[config.mk]
export PLATFORM = asap7
export DESIGN_NAME = fetch_unit
export DESIGN_NICKNAME = d
export VERILOG_FILES = /design/src/rtl/fetch_unit.sv
export SDC_FILE = /design/constraint.sdc
export NUM_CORES = 1
export LEC_CHECK = 0
export BUFFER_PORTS_ARGS = -buffer_cell BUFx4_ASAP7_75t_R
export CAP_MARGIN = 40
export CORE_ASPECT_RATIO = 2
export CORE_MARGIN = 2
export CORE_UTILIZATION = 64
export CORNER = BC
export DETAILED_ROUTE_END_ITERATION = 8
export PLACE_DENSITY_LB_ADDON = 0.1
export SLEW_MARGIN = 10
export SYNTH_ARGS = -nofsm -noshare
export SYNTH_HDL_FRONTEND = slang
export SYNTH_SLANG_ARGS = --single-unit
[constraint.sdc]
# times in ps, capacitances in fF
create_clock -name clk -period 390 [get_ports clk]
set_input_delay 78 -clock clk [delete_from_list [all_inputs] [get_ports clk]]
set_output_delay 78 -clock clk [all_outputs]
set_load 1 [all_outputs]
[src/rtl/fetch_unit.sv]
// fetch_unit: instruction-fetch front end. Owns the fetch PC, issues one
// request at a time to instruction memory over valid/ready, and buffers the
// returned words in a small circular prefetch queue that feeds decode.
// Redirects and clr flush the queue; a response still in flight for a
// request made before the flush is dropped when it arrives.
module fetch_unit #(
    parameter int              XLEN     = 32,
    parameter int              IWIDTH   = 32,
    parameter int              DEPTH    = 4,
    parameter logic [XLEN-1:0] RESET_PC = '0
) (
    input  logic                       clk,
    input  logic                       rst,
    input  logic                       clr,
    input  logic                       redirect,
    input  logic [XLEN-1:0]            redirect_pc,
    output logic                       imem_req_valid,
    input  logic                       imem_req_ready,
    output logic [XLEN-1:0]            imem_req_addr,
    input  logic                       imem_rsp_valid,
    input  logic [IWIDTH-1:0]          imem_rsp_data,
    output logic                       inst_valid,
    input  logic                       inst_ready,
    output logic [IWIDTH-1:0]          inst_data,
    output logic [XLEN-1:0]            inst_pc,
    output logic [XLEN-1:0]            pc_out,
    output logic [$clog2(DEPTH+1)-1:0] occupancy
);

    localparam int PW = $clog2(DEPTH);
    localparam int CW = $clog2(DEPTH+1);
    localparam logic [CW-1:0] DEPTH_C = CW'(DEPTH);

    // Architectural state
    logic [XLEN-1:0] fetch_pc_q, fetch_pc_d;
    logic [XLEN-1:0] req_pc_q, req_pc_d;
    logic            run_q;
    logic            outstanding_q, outstanding_d;
    logic            discard_q, discard_d;
    logic [PW-1:0]   head_q, head_d;
    logic [PW-1:0]   tail_q, tail_d;
    logic [CW-1:0]   count_q, count_d;

    // Queue storage: one {pc, word} pair per entry
    logic [XLEN-1:0]   pc_mem   [DEPTH];
    logic [IWIDTH-1:0] word_mem [DEPTH];

    logic req_fire, rsp_fire, flush, push, pop;
    logic [XLEN-1:0] flush_pc;

    // The low two bits of a redirect target are dropped by alignment.
    logic unused_align;
    assign unused_align = ^redirect_pc[1:0];

    assign imem_req_valid = run_q & ~outstanding_q & (count_q < DEPTH_C);
    assign imem_req_addr  = fetch_pc_q;
    assign inst_valid     = (count_q != '0);
    assign inst_data      = word_mem[head_q];
    assign inst_pc        = pc_mem[head_q];
    assign pc_out         = fetch_pc_q;
    assign occupancy      = count_q;

    assign req_fire = imem_req_valid & imem_req_ready;
    assign rsp_fire = imem_rsp_valid & outstanding_q;
    assign flush    = clr | redirect;
    assign flush_pc = clr ? RESET_PC : {redirect_pc[XLEN-1:2], 2'b00};
    // A flush in the same cycle kills both the incoming word and any pop.
    assign push     = rsp_fire & ~discard_q & ~flush;
    assign pop      = inst_valid & inst_ready & ~flush;

    // Next-state: request tracking, fetch PC and queue pointers
    always_comb begin
        fetch_pc_d    = fetch_pc_q;
        req_pc_d      = req_pc_q;
        outstanding_d = outstanding_q;
        discard_d     = discard_q;
        head_d        = head_q;
        tail_d        = tail_q;
        count_d       = count_q;

        if (req_fire) begin
            outstanding_d = 1'b1;
            req_pc_d      = fetch_pc_q;
            fetch_pc_d    = fetch_pc_q + XLEN'(4);
        end else if (rsp_fire) begin
            outstanding_d = 1'b0;
            discard_d     = 1'b0;
        end

        if (flush) begin
            fetch_pc_d = flush_pc;
            head_d     = '0;
            tail_d     = '0;
            count_d    = '0;
            // Anything still owed by memory after this edge is now stale.
            if (req_fire || (outstanding_q && !imem_rsp_valid)) begin
                outstanding_d = 1'b1;
                discard_d     = 1'b1;
            end
        end else begin
            if (push) tail_d = tail_q + PW'(1);
            if (pop)  head_d = head_q + PW'(1);
            if (push && !pop)
                count_d = count_q + CW'(1);
            else if (!push && pop)
                count_d = count_q - CW'(1);
        end
    end

    // State registers with asynchronous active-low reset
    always_ff @(posedge clk or negedge rst) begin
        if (!rst) begin
            fetch_pc_q    <= RESET_PC;
            req_pc_q      <= RESET_PC;
            run_q         <= 1'b0;
            outstanding_q <= 1'b0;
            discard_q     <= 1'b0;
            head_q        <= '0;
            tail_q        <= '0;
            count_q       <= '0;
        end else begin
            fetch_pc_q    <= fetch_pc_d;
            req_pc_q      <= req_pc_d;
            run_q         <= 1'b1;
            outstanding_q <= outstanding_d;
            discard_q     <= discard_d;
            head_q        <= head_d;
            tail_q        <= tail_d;
            count_q       <= count_d;
        end
    end

    // Per-entry write of returned words; storage needs no reset because
    // count gates visibility of every entry.
    generate
        for (genvar gi = 0; gi < DEPTH; gi++) begin : g_entry
            always_ff @(posedge clk) begin
                if (push && (tail_q == PW'(gi))) begin
                    pc_mem[gi]   <= req_pc_q;
                    word_mem[gi] <= imem_rsp_data;
                end
            end
        end
    endgenerate

endmodule

Yosys cells after proc, flatten, opt, wreduce, memory -nomap -nowiden

Memories as Yosys holds them, arrays and structs flattened.
Index checks and enable logic that the tools add are counted.

Bitwise operators: 12
Multiplexer cells: 44
$add $sub $neg: 5
Reductions and logical operators: 23
Equal/unequal tests: 3
Magnitude comparators: 1

Operator list:

| kind                    | number |
|---|---|
| $mux W32                | 9 |
| $reduce_or A32 Y1       | 6 |
| $add A32 B3 Y32 const B | 1 |
| $mux W1                 | 22 |
| $mux W2                 | 10 |
| $mux W3                 | 3 |
| $and A1 B1 Y1           | 8 |
| $logic_and A1 B1 Y1     | 7 |
| $reduce_bool A2 Y1      | 3 |
| $reduce_bool A3 Y1      | 2 |
| $add A2 B1 Y2 const B   | 2 |
| $eq A2 B2 Y1 const B    | 2 |
| $add A3 B1 Y3 const B   | 1 |
| $logic_not A1 Y1        | 3 |
| $lt A3 B3 Y1 const B    | 1 |
| $not A1 Y1              | 3 |
| $sub A3 B1 Y3 const B   | 1 |
| $eq A2 B1 Y1 const B    | 1 |
| $logic_not A2 Y1        | 1 |
| $logic_or A1 B1 Y1      | 1 |
| $or A1 B1 Y1            | 1 |

Register bits after elaboration: 74
Bits in writable memories: 256
Logic and storage cells: 98
Output and inout port bits: 133
Input bits: 71
Memories kept: 2

Memories:

| memory   | words | width | read ports | clocked after Yosys merged registers in | wr ports | line | source |
|---|---|---|---|---|---|---|---|
| pc_mem   | 4     | 32    | 1          | 0                                       | 1        | 45   | `logic [XLEN-1:0] pc_mem [DEPTH];` |
| word_mem | 4     | 32    | 1          | 0                                       | 1        | 46   | `logic [IWIDTH-1:0] word_mem [DEPTH];` |

Depth between registers and ports, before layout

Gate-level depths: netlist (run 1).

Word-level depth: 10
Mapped depth: 8
Depth with buffers taken out: 5

Worst setup path after synthesis (run 1)

No wires, ideal clock.

Path type: input to register
From: input port clr
To: memory word_mem[2][10]
Stages on the path: 7
Arrival: 230.6 ps
Path slack: 151.6 ps
Path buffers: 2
Library setup time: 7.8 ps
Data required time: 382.2 ps
Cells stage by stage: NOR2x1 > AND4x1 > AND3x1 > BUFx2 > BUFx2 > NOR2x1 > AO21x1

Word-level cells in the longest chain between the ends: 10
Elaborated cells between the ends (all ways): 26
Those cells by class: 16 x mux; 3 x bitwise; 7 x reduce/logical

RTL lines:

| what                                                              | line | source |
|---|---|---|
| start, declared                                                   | 14   | `input logic clr,` |
| $or A1 B1 Y1 *                                                    | 65   | `assign flush = clr \| redirect;` |
| $not A1 Y1 *                                                      | 68   | `assign push = rsp_fire & ~discard_q & ~flush;` |
| $and A1 B1 Y1 *                                                   | 68   |  |
| $logic_and A1 B1 Y1                                               | 138  | `if (push && (tail_q == PW'(gi))) begin` |
| $mux W1                                                           | 138  |  |
| $mux W1 (not written as such)                                     | 140  | `word_mem[gi] <= imem_rsp_data;` |
| $reduce_or A32 Y1 (no source line)                                | --   |  |
| $mux W2 (no source line) or $mux W1 (tied branches) (3 in series) | --   |  |
| end, declared                                                     | 46   |  |

Every way passes the cells marked *; elsewhere a longest branch is shown, timed or not.

Worst setup path in the final report (run 1)

From: register head_q[0]
To: output port inst_pc[7]

Word-level cells in the longest chain between the ends: 1

RTL lines:

| what                   | line | source |
|---|---|---|
| start, declared        | 40   | `logic [PW-1:0] head_q, head_d;` |
| start signal, assigned | 118  | `head_q <= '0;` |
| start signal, assigned | 127  | `head_q <= head_d;` |
| $mem_v2 Z4 W32         | --   |  |
| end, declared          | 25   | `output logic [XLEN-1:0] inst_pc,` |

Every way passes these cells.

==> qor.yml, run 1 <==
outcome:
  status: "complete, but fails checks"
  violations: "negative setup slack"
logic_synthesis:
  synth_adder_area_share_pct: 0
  synth-seq-cells: 318
  synth_top_area_share_pct: 32.8
  yosysTopAreaCell: "DFFHQNx1"
  synthCells: 1722
  synth_comb_area_leader: "compound AO/OA/AOI/OAI gates"
  synth-compound-area-share_pct: 24.9
  synthSimpleGateAreaFrac_pct: 21.2
  avgSynthCellArea_um2: 0.128
  yosys.area_share.xor_xnor_pct: 0.582
  ys_warn_count: 1
  syn_area_um2: 220
  yosysSeqAreaShare_pct: 44.8
  synth_area_leaders: "DFFHQNx1, DFFASRHQNx1, AO21x1"
  synth.lib_cells_used.distinct: 31
final_layout:
  final_area_um2: 247
  syn2layout_area_growth_pct: 12.2
  fin_nets: 1949
  diodes: 0
  layout-drive-gt1-share_pct: 30.6
timing:
  rsz0062_at_grt: "false"
  setup_viol: 42
  worstMarginPinSlew_ps: 312
  finalCritPeriodShare_pct: 110
  fin_ws_ps: -40.1
  fin_skew_ps: 6.74
  relSlewSlack_pct: 2.37
  post-route-min-period_ps: 430
  finalHoldViolCount: 0
  fin_setup_tns_ps: -739
  max_freq_mhz: 2320
  maxSlewViolCount: 0
critical_path:
  reg2regPathDepth: 5
  cp-startpoint: "head_q[0]"
  reg2reg_from: "imem_req_addr[2]"
  worstPathArrival_ps: 352
  r2r_end: "imem_req_addr[20]"
  crit_path_start_kind: "register"
  path_max_fanout: 136
  path_class: "register to primary output"
  ff2ff_setup_slack_ps: 99
  setup.worst_path.end: "inst_pc[7]"
  cp.required_ps: 312
  endpoint_kind: "primary output"
placed_design:
  place_hpwl_um: 3090
  port_buffers: 195
  placed_area_um2: 242
  place_congestion: 0.565
drt:
  drt_iter0_markers: 388
  vias: 15000
  dr.pass1.iters: 4
  drcViolationCount: 0
  wl_m4_um: 494
  wirelength_um: 4440
  wl_m2_um: 1590
  wl_m3_um: 2250
  routed_via_density: 7.22
  ant_nets: 0
  post_drt_wl_per_cell_um: 2.14
floorplanning:
  die_w_um: 17.1
  ios: 204
  core_um2: 339
  dieArea_um2: 518
  start_util_pct: 65.1
  num_rows: 96
  die_y_um: 30.2
cts:
  cts_inserted_buffers: 15
  cts_sinks: 318
  clock_path_buffers: 3
  cts.htree.levels: 1
  cts_hold_buf: 0
  cts_tree: "built"
  clk_pin_slew_ps: 21
  clk_latency_ps: 65
  root_buffer: "BUFx8"
power:
  peakVddDrop_uv: 5090
  powerDensity_nw_per_um2: 11700
  p_leak_nw: 164
grt:
  grt_pass1_wl_um: 7070
  first_global_vias: 14200
  track_usage_pct: 10.0
  grt_max_degree: 137
  grt_overflow: 0
job:
  cap_violations: 0
hold_path:
  min_path_type: "input port to async pin"
what timing repair did:
action,in CTS,in global routing
setup buffers,0,0
gates resized for setup,0,8
endpoints found under the setup margin,0,18
layout make-up:
| class | instances | area (um2) |
|---|---|---|
| tie | 77 | 3.37 |
| inverter | 168 | 7.35 |
| fill | 1827 | 91.4 |
| clock inverter | 1 | 0.0583 |
| timing repair buffer | 218 | 23.5 |
| tap | 192 | 5.60 |
| multi-input combinational | 1080 | 103 |
| sequential | 318 | 98.9 |
| clock buffer | 24 | 5.32 |
stage by stage:
stage	power, mW	instances	hold WS, ps	setup slack [ps]	utilization [%]
6_report	2.90	2078	18.1	-40.1	73.0
5_1_grt	2.98	2078	22.3	13.9	73.0
4_1_cts	2.92	2078	28.7	44.5	72.9
3_5_place_dp	2.18	2053	36.5	87.2	71.3
3_3_place_gp	2.17	2052	36.1	88.2	71.2
2_1_floorplan	1.92	1797	35.5	152	-
where the power goes:
part	total [mW]	internal, mW	switching, mW
Combinational	0.680	0.419	0.261
Sequential	1.46	1.37	0.0895
Clock	0.768	0.370	0.398
kinds of logic after synthesis:
kind of cell	Yosys count
compound gates	546
xor+xnor	8
buf+inv	322
simple gates	526
other cells	2
flops	318
worst max-delay path: stages, from the launching register on:
cell	delay, ps
DFFASRHQNx1	58
BUFx24	33
NAND2x2	42
OA211x2	25
AO21x1	15
BUFx4	19
cells in the final DEF, fill, tap and decap left out, types with 2 or more instances in the layout:
| cell type | instances |
|---|---|
| AO21x1 | 277 |
| DFFHQNx1 | 248 |
| BUFx4 | 195 |
| NAND2x1 | 171 |
| INVx1 | 168 |
| NOR2x1 | 133 |
| AND2x2 | 133 |
| OA21x2 | 102 |
| TIEHIx1 | 71 |
| DFFASRHQNx1 | 70 |
| OA211x2 | 65 |
| AOI21x1 | 64 |
| OR3x1 | 23 |
| OR4x1 | 15 |
| BUFx16f | 13 |
| AOI22x1 | 12 |
| OAI21x1 | 12 |
| AND3x1 | 11 |
| OR2x2 | 11 |
| OR5x1 | 11 |
| BUFx6f | 11 |
| BUFx3 | 9 |
| NAND2x2 | 8 |
| XNOR2x2 | 8 |
| TIELOx1 | 6 |
| AO32x1 | 5 |
| BUFx8 | 5 |
| BUFx2 | 5 |
| AND4x1 | 4 |
| AND3x2 | 4 |
| AO221x1 | 3 |
| AO22x1 | 2 |
| AOI211x1 | 2 |
| BUFx24 | 2 |
synth_stat cells:
| cell | instances |
|---|---|
| AO221x1 | 3 |
| OR2x2 | 11 |
| DFFHQNx1 | 248 |
| AND2x2 | 133 |
| INVx1 | 168 |
| NAND3x1 | 1 |
| OA21x2 | 102 |
| OR5x1 | 11 |
| OAI21x1 | 12 |
| AOI211x1 | 2 |
| OR3x1 | 23 |
| AOI21x1 | 64 |
| TIEHIx1 | 1 |
| NOR2x1 | 133 |
| BUFx3 | 1 |
| AO32x1 | 5 |
| BUFx6f | 2 |
| TIELOx1 | 1 |
| OA222x2 | 1 |
| AND3x1 | 15 |
| AOI22x1 | 12 |
| NAND2x1 | 179 |
| XNOR2x2 | 8 |
| OR4x1 | 16 |
| OA211x2 | 65 |
| AO22x1 | 2 |
| AND4x1 | 4 |
| OA33x2 | 1 |
| DFFASRHQNx1 | 70 |
| AO21x1 | 277 |
| BUFx2 | 151 |
metal layers:
metal	part of all wire (%)	global-route usage (%)
M7	0	0
M3	51	21.5
M2	36	21.6
M5	2.5	1.99
M4	11	3.46
M6	0	0
registers in the layout (all words and copies together), names as in the netlist:
| name | flops |
|---|---|
| discard_q | 1 |
| occupancy | 3 |
| req_pc_q | 30 |
| head_q | 2 |
| pc_mem | 120 |
| run_q | 1 |
| word_mem | 128 |
| imem_req_addr | 30 |
| tail_q | 2 |
| outstanding_q | 1 |
worst min-delay path by stage:
stage                         start           endpoint  slack, ps  cells after the start
finish                          rst   imem_req_addr[2]         18                      1
global route                    rst        req_pc_q[5]         22                      1
CTS                 redirect_pc[12]  imem_req_addr[12]         29                      2
detailed placement    pc_mem[2][26]      pc_mem[2][26]         37                      1
global placement      pc_mem[2][23]      pc_mem[2][23]         36                      1
floorplan             pc_mem[2][10]      pc_mem[2][10]         35                      1
(Power assumes the default switching activity.)
==> run 2, diff against run 1 <==
--- a/config.mk
+++ b/config.mk
@@ -11,8 +11,9 @@
 export CORE_MARGIN = 2
 export CORE_UTILIZATION = 64
 export CORNER = BC
+export CTS_CLUSTER_DIAMETER = 30
 export DETAILED_ROUTE_END_ITERATION = 8
-export PLACE_DENSITY_LB_ADDON = 0.1
+export PLACE_DENSITY = 0.9
 export SLEW_MARGIN = 10
 export SYNTH_ARGS = -nofsm -noshare
 export SYNTH_HDL_FRONTEND = slang
==> run 2 against run 1 <==
Against the previous run: the flow now finishes without violations; worst setup slack better by 64 ps; count of clock-buffer cells in the layout decreased by 2; utilization is 0.15 points higher; maximum frequency rose by 18%; combinational power grew 0.6%; clock skew up 3.5 ps; power up 1.0%; non-clock buffer count rose by 9; die area is the same; sequential power about the same; largest power group unchanged.
==> qor.yml, run 2 (synthesis gave the netlist of run 1 again) <==
grt:
  grt_overflow: 0  # unchanged
  grt_max_degree: 71  # -48%
  first_global_vias: 14200  # +0.35%
  grt_pass1_wl_um: 7100  # +0.38%
  track_usage_pct: 10.1  # +0.039 points
critical_path:
  path_max_fanout: 32  # -76%
  reg2regPathDepth: 5  # unchanged
  reg2reg_from: "imem_req_addr[2]"
  crit_path_start_kind: "register"
  ff2ff_setup_slack_ps: 105  # +7 ps
  cp.required_ps: 312  # about the same
  r2r_end: "imem_req_addr[20]"
  cp-startpoint: "head_q[0]"
  path_class: "register to primary output"
  worstPathArrival_ps: 288  # -64 ps
  endpoint_kind: "primary output"
  setup.worst_path.end: "inst_pc[8]"
final_layout:
  diodes: 0  # unchanged
  largest_reg_flops: 128  # unchanged
  reg_top3: "word_mem x128, pc_mem x120"
  nFillCells: 1694  # -7.3%
  fin_nets: 1958  # +0.46%
  syn2layout_area_growth_pct: 12.4
  layout-drive-gt1-share_pct: 30.5  # -0.093 points
  top_register: "word_mem"
  final_common_cell: "AO21x1"
  final_cell_mix: "AO21x1, DFFHQNx1, BUFx4, NAND2x1, INVx1"
  fin_util_pct: 73.2  # +0.15 points
cts:
  clk_latency_ps: 68  # +3 ps
  root_buffer: "BUFx8"
  cts_sinks: 318  # unchanged
  cts_hold_buf: 0  # unchanged
  cts_inserted_buffers: 15  # unchanged
  clk_pin_slew_ps: 30  # +9 ps
  cts_tree: "built"
  clock_path_buffers: 3  # unchanged
  postCtsSetupRepairBufs: 0  # unchanged
  ctsResizeCount: 0  # unchanged
  cts.htree.levels: 1  # unchanged
drt:
  post_drt_wl_per_cell_um: 2.14  # +0.26%
  top_layer_used: "M5"
  dr.pass1.iters: 4  # unchanged
  ant_nets: 0  # unchanged
  wirelength_um: 4470  # +0.70%
  wl_m2_um: 1530  # -3.8%
  vias: 14900  # -0.51%
  wl_m3_um: 2320  # +3.5%
  wl_m4_um: 527  # +6.7%
  routed_via_density: 7.15  # -0.94%
  drcViolationCount: 0  # unchanged
  drt_iter0_markers: 340  # -12%
floorplanning:
  die_w_um: 17.1  # unchanged
  core_um2: 339  # unchanged
  ios: 204  # unchanged
  die_y_um: 30.2  # unchanged
  start_util_pct: 65.1  # unchanged
  num_rows: 96  # unchanged
  dieArea_um2: 518  # unchanged
timing:
  maxSlewViolCount: 0  # unchanged
  fin_skew_ps: 10.3  # +3.52 ps
  fin_ws_ps: 24.3  # +64.4 ps
  fin_setup_tns_ps: 0  # +739 ps
  finalCritPeriodShare_pct: 93.8  # -17 points
  setup_viol: 0  # -100%
  relSlewSlack_pct: 44.4  # +42 points
  post-route-min-period_ps: 366  # -64.4 ps
  worstMarginPinSlew_ps: 178  # -134 ps
  finalHoldViolCount: 0  # unchanged
  max_freq_mhz: 2730  # +18%
  rsz0062_at_grt: "false"
job:
  cap_violations: 0  # unchanged
placed_design:
  place_hpwl_um: 3160  # +2.5%
  dpl_worst_slack_ps: 89.4  # +2.17 ps
  place_congestion: 0.573  # +1.4%
  port_buffers: 195  # unchanged
power:
  powerDensity_nw_per_um2: 11800  # +0.81%
  p_leak_nw: 164  # about the same
  peakVddDrop_uv: 4810  # -5.6%
outcome:
  status: "complete, no violations"
hold_path:
  min_path_type: "input port to async pin"
## run 2: worst min-delay path by stage
stage / start / to / slack (ps) / cells after the start
3_3_place_gp: pc_mem[2][22] / pc_mem[2][22] / 36 / 1
6_report: rst / imem_req_addr[26] / 23 / 1
5_1_grt: rst / req_pc_q[27] / 21 / 1
3_5_place_dp: pc_mem[2][9] / pc_mem[2][9] / 36 / 1
2_1_floorplan: pc_mem[2][10] / pc_mem[2][10] / 35 / 1
4_1_cts: redirect_pc[12] / imem_req_addr[12] / 30 / 2
## run 2: cell type report
type | instances | area (um2) | share of cell area (%)
Clock buffer | 22 | 5.37 | 2.16
Clock inverter | 3 | 0.452 | 0.182
Inverter | 168 | 7.35 | 2.96
Multi-Input combinational cell | 1080 | 103 | 41.5
Sequential cell | 318 | 98.9 | 39.9
Tap cell | 192 | 5.60 | 2.26
Tie cell | 77 | 3.37 | 1.36
Timing Repair Buffer | 227 | 24.0 | 9.70
## run 2: through the flow
stage / cells / power, mW / hold slack, ps / instance area [um2]
finish: 2087 / 2.93 / 23.5 / 248
CTS: 2087 / 2.95 / 29.7 / 248
floorplan: 1797 / 1.92 / 35.5 / 224
global route: 2087 / 3.00 / 21.2 / 248
detailed placement: 2062 / 2.18 / 36.5 / 242
global placement: 2060 / 2.17 / 36.2 / 241
## run 2: per-layer routing
| layer | GRT usage, % | vias to the layer above |
|---|---|---|
| M3 | 22.3 | 920 |
| M5 | 1.82 | 0 |
| M7 | 0 | - |
| M2 | 20.7 | 8048 |
| M4 | 3.82 | 90 |
| M6 | 0 | 0 |
| M1 | - | 5862 |
## run 2: critical path, cell delays in order, from the launching register on
cell,delay (ps)
DFFASRHQNx1,94
BUFx6f,34
NAND2x1,9
OA211x2,27
AO21x1,17
BUFx4,19
## run 2: power by group
group	switching [mW]	leakage (nW)	total, mW	internal (mW)
Combinational	0.265	115	0.684	0.419
Sequential	0.0891	43.2	1.45	1.36
Clock	0.410	5.39	0.795	0.385
==> run 3, diff against run 2 <==
--- a/config.mk
+++ b/config.mk
@@ -7,13 +7,15 @@
 export LEC_CHECK = 0
 export BUFFER_PORTS_ARGS = -buffer_cell BUFx4_ASAP7_75t_R
 export CAP_MARGIN = 40
+export CELL_PAD_IN_SITES_DETAIL_PLACEMENT = 1
+export CELL_PAD_IN_SITES_GLOBAL_PLACEMENT = 1
 export CORE_ASPECT_RATIO = 2
 export CORE_MARGIN = 2
-export CORE_UTILIZATION = 64
+export CORE_UTILIZATION = 49
 export CORNER = BC
 export CTS_CLUSTER_DIAMETER = 30
 export DETAILED_ROUTE_END_ITERATION = 8
-export PLACE_DENSITY = 0.9
+export PLACE_DENSITY = 0.87
 export SLEW_MARGIN = 10
 export SYNTH_ARGS = -nofsm -noshare
 export SYNTH_HDL_FRONTEND = slang
==> run 3 against run 2 <==
Against the previous run: sequential share of layout area decreased by 0.28 points; via count rose by 0.49%; largest cell class unchanged; critical path depth decreased by 1; final cell count increased by 1.4%; highest routed layer unchanged.
==> qor.yml, run 3 (synthesis gave the netlist of run 1 again) <==
timing:
  fin_ws_ps: 31.4  # +7.13 ps
  post-route-min-period_ps: 359  # -7.13 ps
  hold_slack_ps: 15.0  # -8.48 ps
  relSlewSlack_pct: 36.8  # -7.6 points
  finalHoldViolCount: 0  # unchanged
  worstMarginPinSlew_ps: 202  # +24.3 ps
  finalCritPeriodShare_pct: 91.9  # -1.8 points
  max_freq_mhz: 2790  # +2.0%
  maxSlewViolCount: 0  # unchanged
  rsz0062_at_grt: "false"
  fin_skew_ps: 7.61  # -2.64 ps
  fin_setup_tns_ps: 0  # unchanged
  setup_viol: 0  # unchanged
critical_path:
  critPathMaxStageDelay_ps: 61  # -33 ps
  cp_slowest_cell: "OA211x2"
  worstPathArrival_ps: 281  # -7 ps
  cp.required_ps: 312  # about the same
  crit_chain: "INVx2 -> OA211x2 -> AO21x1 -> BUFx4"
  ff2ff_setup_slack_ps: 98  # -7 ps
  crit_path_start_kind: "register"
  path_max_fanout: 60  # +88%
  endpoint_kind: "primary output"
  reg2regPathDepth: 5  # unchanged
  path_class: "register to primary output"
placed_design:
  place_congestion: 0.547  # -4.6%
  placed_area_um2: 243  # +0.27%
  dpl_worst_slack_ps: 85.8  # -3.57 ps
  place_hpwl_um: 3530  # +12%
  port_buffers: 195  # unchanged
  place_inst: 2090  # +1.4%
final_layout:
  fin_util_pct: 56.4  # -17 points
  largest_reg_flops: 128  # unchanged
  final_area_um2: 250  # +0.71%
  final_common_cell: "AO21x1"
  layout-drive-gt1-share_pct: 30.6  # +0.13 points
  final_cell_mix: "AO21x1, DFFHQNx1, BUFx4, NAND2x1, INVx1"
  diodes: 0  # unchanged
  top_register: "word_mem"
  final_cell_count_no_fill: 2117  # +1.4%
  syn2layout_area_growth_pct: 13.2
  fin_nets: 1959  # +0.051%
  reg_top3: "word_mem x128, pc_mem x120"
  nFillCells: 3102  # +83%
drt:
  dr.pass1.iters: 4  # unchanged
  wirelength_um: 4970  # +11%
  ant_nets: 0  # unchanged
  routed_via_density: 7.08  # -0.93%
  post_drt_wl_per_cell_um: 2.35  # +9.7%
  drcViolationCount: 0  # unchanged
  vias: 15000  # +0.49%
  drt_iter0_markers: 328  # -3.5%
job:
  cap_violations: 0  # unchanged
grt:
  first_global_vias: 15000  # +5.3%
  top_usage_layer: "M3"
  track_usage_pct: 9.02  # -1.0 points
  grt_use_m4_pct: 2.94  # -0.88 points
  grt_pass1_wl_um: 7760  # +9.3%
  grt_overflow: 0  # unchanged
  grtUsagem3_pct: 20.5  # -1.8 points
  grt_max_degree: 79  # +11%
  m2_usage_pct: 18.2  # -2.5 points
cts:
  cts_inserted_buffers: 16  # +1
  ctsResizeCount: 0  # unchanged
  clock_path_buffers: 3  # unchanged
  postCtsSetupRepairBufs: 0  # unchanged
  root_buffer: "BUFx8"
  cts_sinks: 318  # unchanged
  clk_latency_ps: 67  # about the same
  clk_pin_slew_ps: 18  # -12 ps
  cts_hold_buf: 0  # unchanged
  cts.htree.levels: 1  # unchanged
  cts_tree: "built"
hold_path:
  min_path_type: "input port to async pin"
floorplanning:
  core_um2: 443  # +31%
  start_util_pct: 49.8  # -15 points
  num_rows: 110  # +15%
  die_w_um: 19.0  # +11%
  dieArea_um2: 646  # +25%
  ios: 204  # unchanged
  die_y_um: 34.0  # +12%
power:
  seq_power_share_pct: 48.3  # -1.3 points
  peakVddDrop_uv: 6720  # +40%
  clock_power_share_pct: 29.0  # +1.9 points
  switching_share_pct: 26.1  # +0.055 points
  power_mw: 3.02  # +2.9%
  power.switching_mw: 0.788  # +3.1%
  pwr-share-comb_pct: 22.7  # -0.6 points
  p_int_mw: 2.23  # +2.8%
  p_leak_nw: 165  # +0.42%
  powerDensity_nw_per_um2: 12100  # +2.2%
outcome:
  status: "complete, no violations"
run 3: worst paths after layout:
check,startpoint,to
min reg2reg,pc_mem[1][22],pc_mem[1][22]
min in group clk,redirect_pc[12],imem_req_addr[12]
max reg2reg,imem_req_addr[2],imem_req_addr[20]
max,head_q[1],inst_pc[10]
max in group asynchronous,rst,req_pc_q[7]
min,rst,imem_req_addr[26]
run 3: critical path: cells and delay by family, from the launching register on:
family / cells / cell delay (ps)
DFF: 1 / 46
buffers and inverters: 2 / 76
AOI/OAI and AO/OA: 2 / 81
run 3: layout make-up:
cell class	instances	area (um2)	area share, %
Sequential cell	318	98.9	39.6
Timing Repair Buffer	227	23.9	9.56
Tie cell	77	3.37	1.35
Clock buffer	23	6.08	2.44
Clock inverter	4	0.846	0.339
Multi-Input combinational cell	1080	103	41.2
Tap cell	220	6.42	2.57
Inverter	168	7.36	2.95
run 3: power groups by stage:
stage               combinational, mW  sequential, mW  clock, mW
floorplan                       0.434            1.48          0
global placement                0.683            1.49          0
detailed placement              0.692            1.50          0
CTS                             0.696            1.46      0.883
global route                    0.723            1.46      0.913
finish                          0.686            1.46      0.875
run 3: routing by layer:
layer	routed length, um	vias to the layer above
M1	-	5865
M2	1780	8346
M3	2630	697
M4	446	85
M5	115	0
M6	0	0
M7	0	-
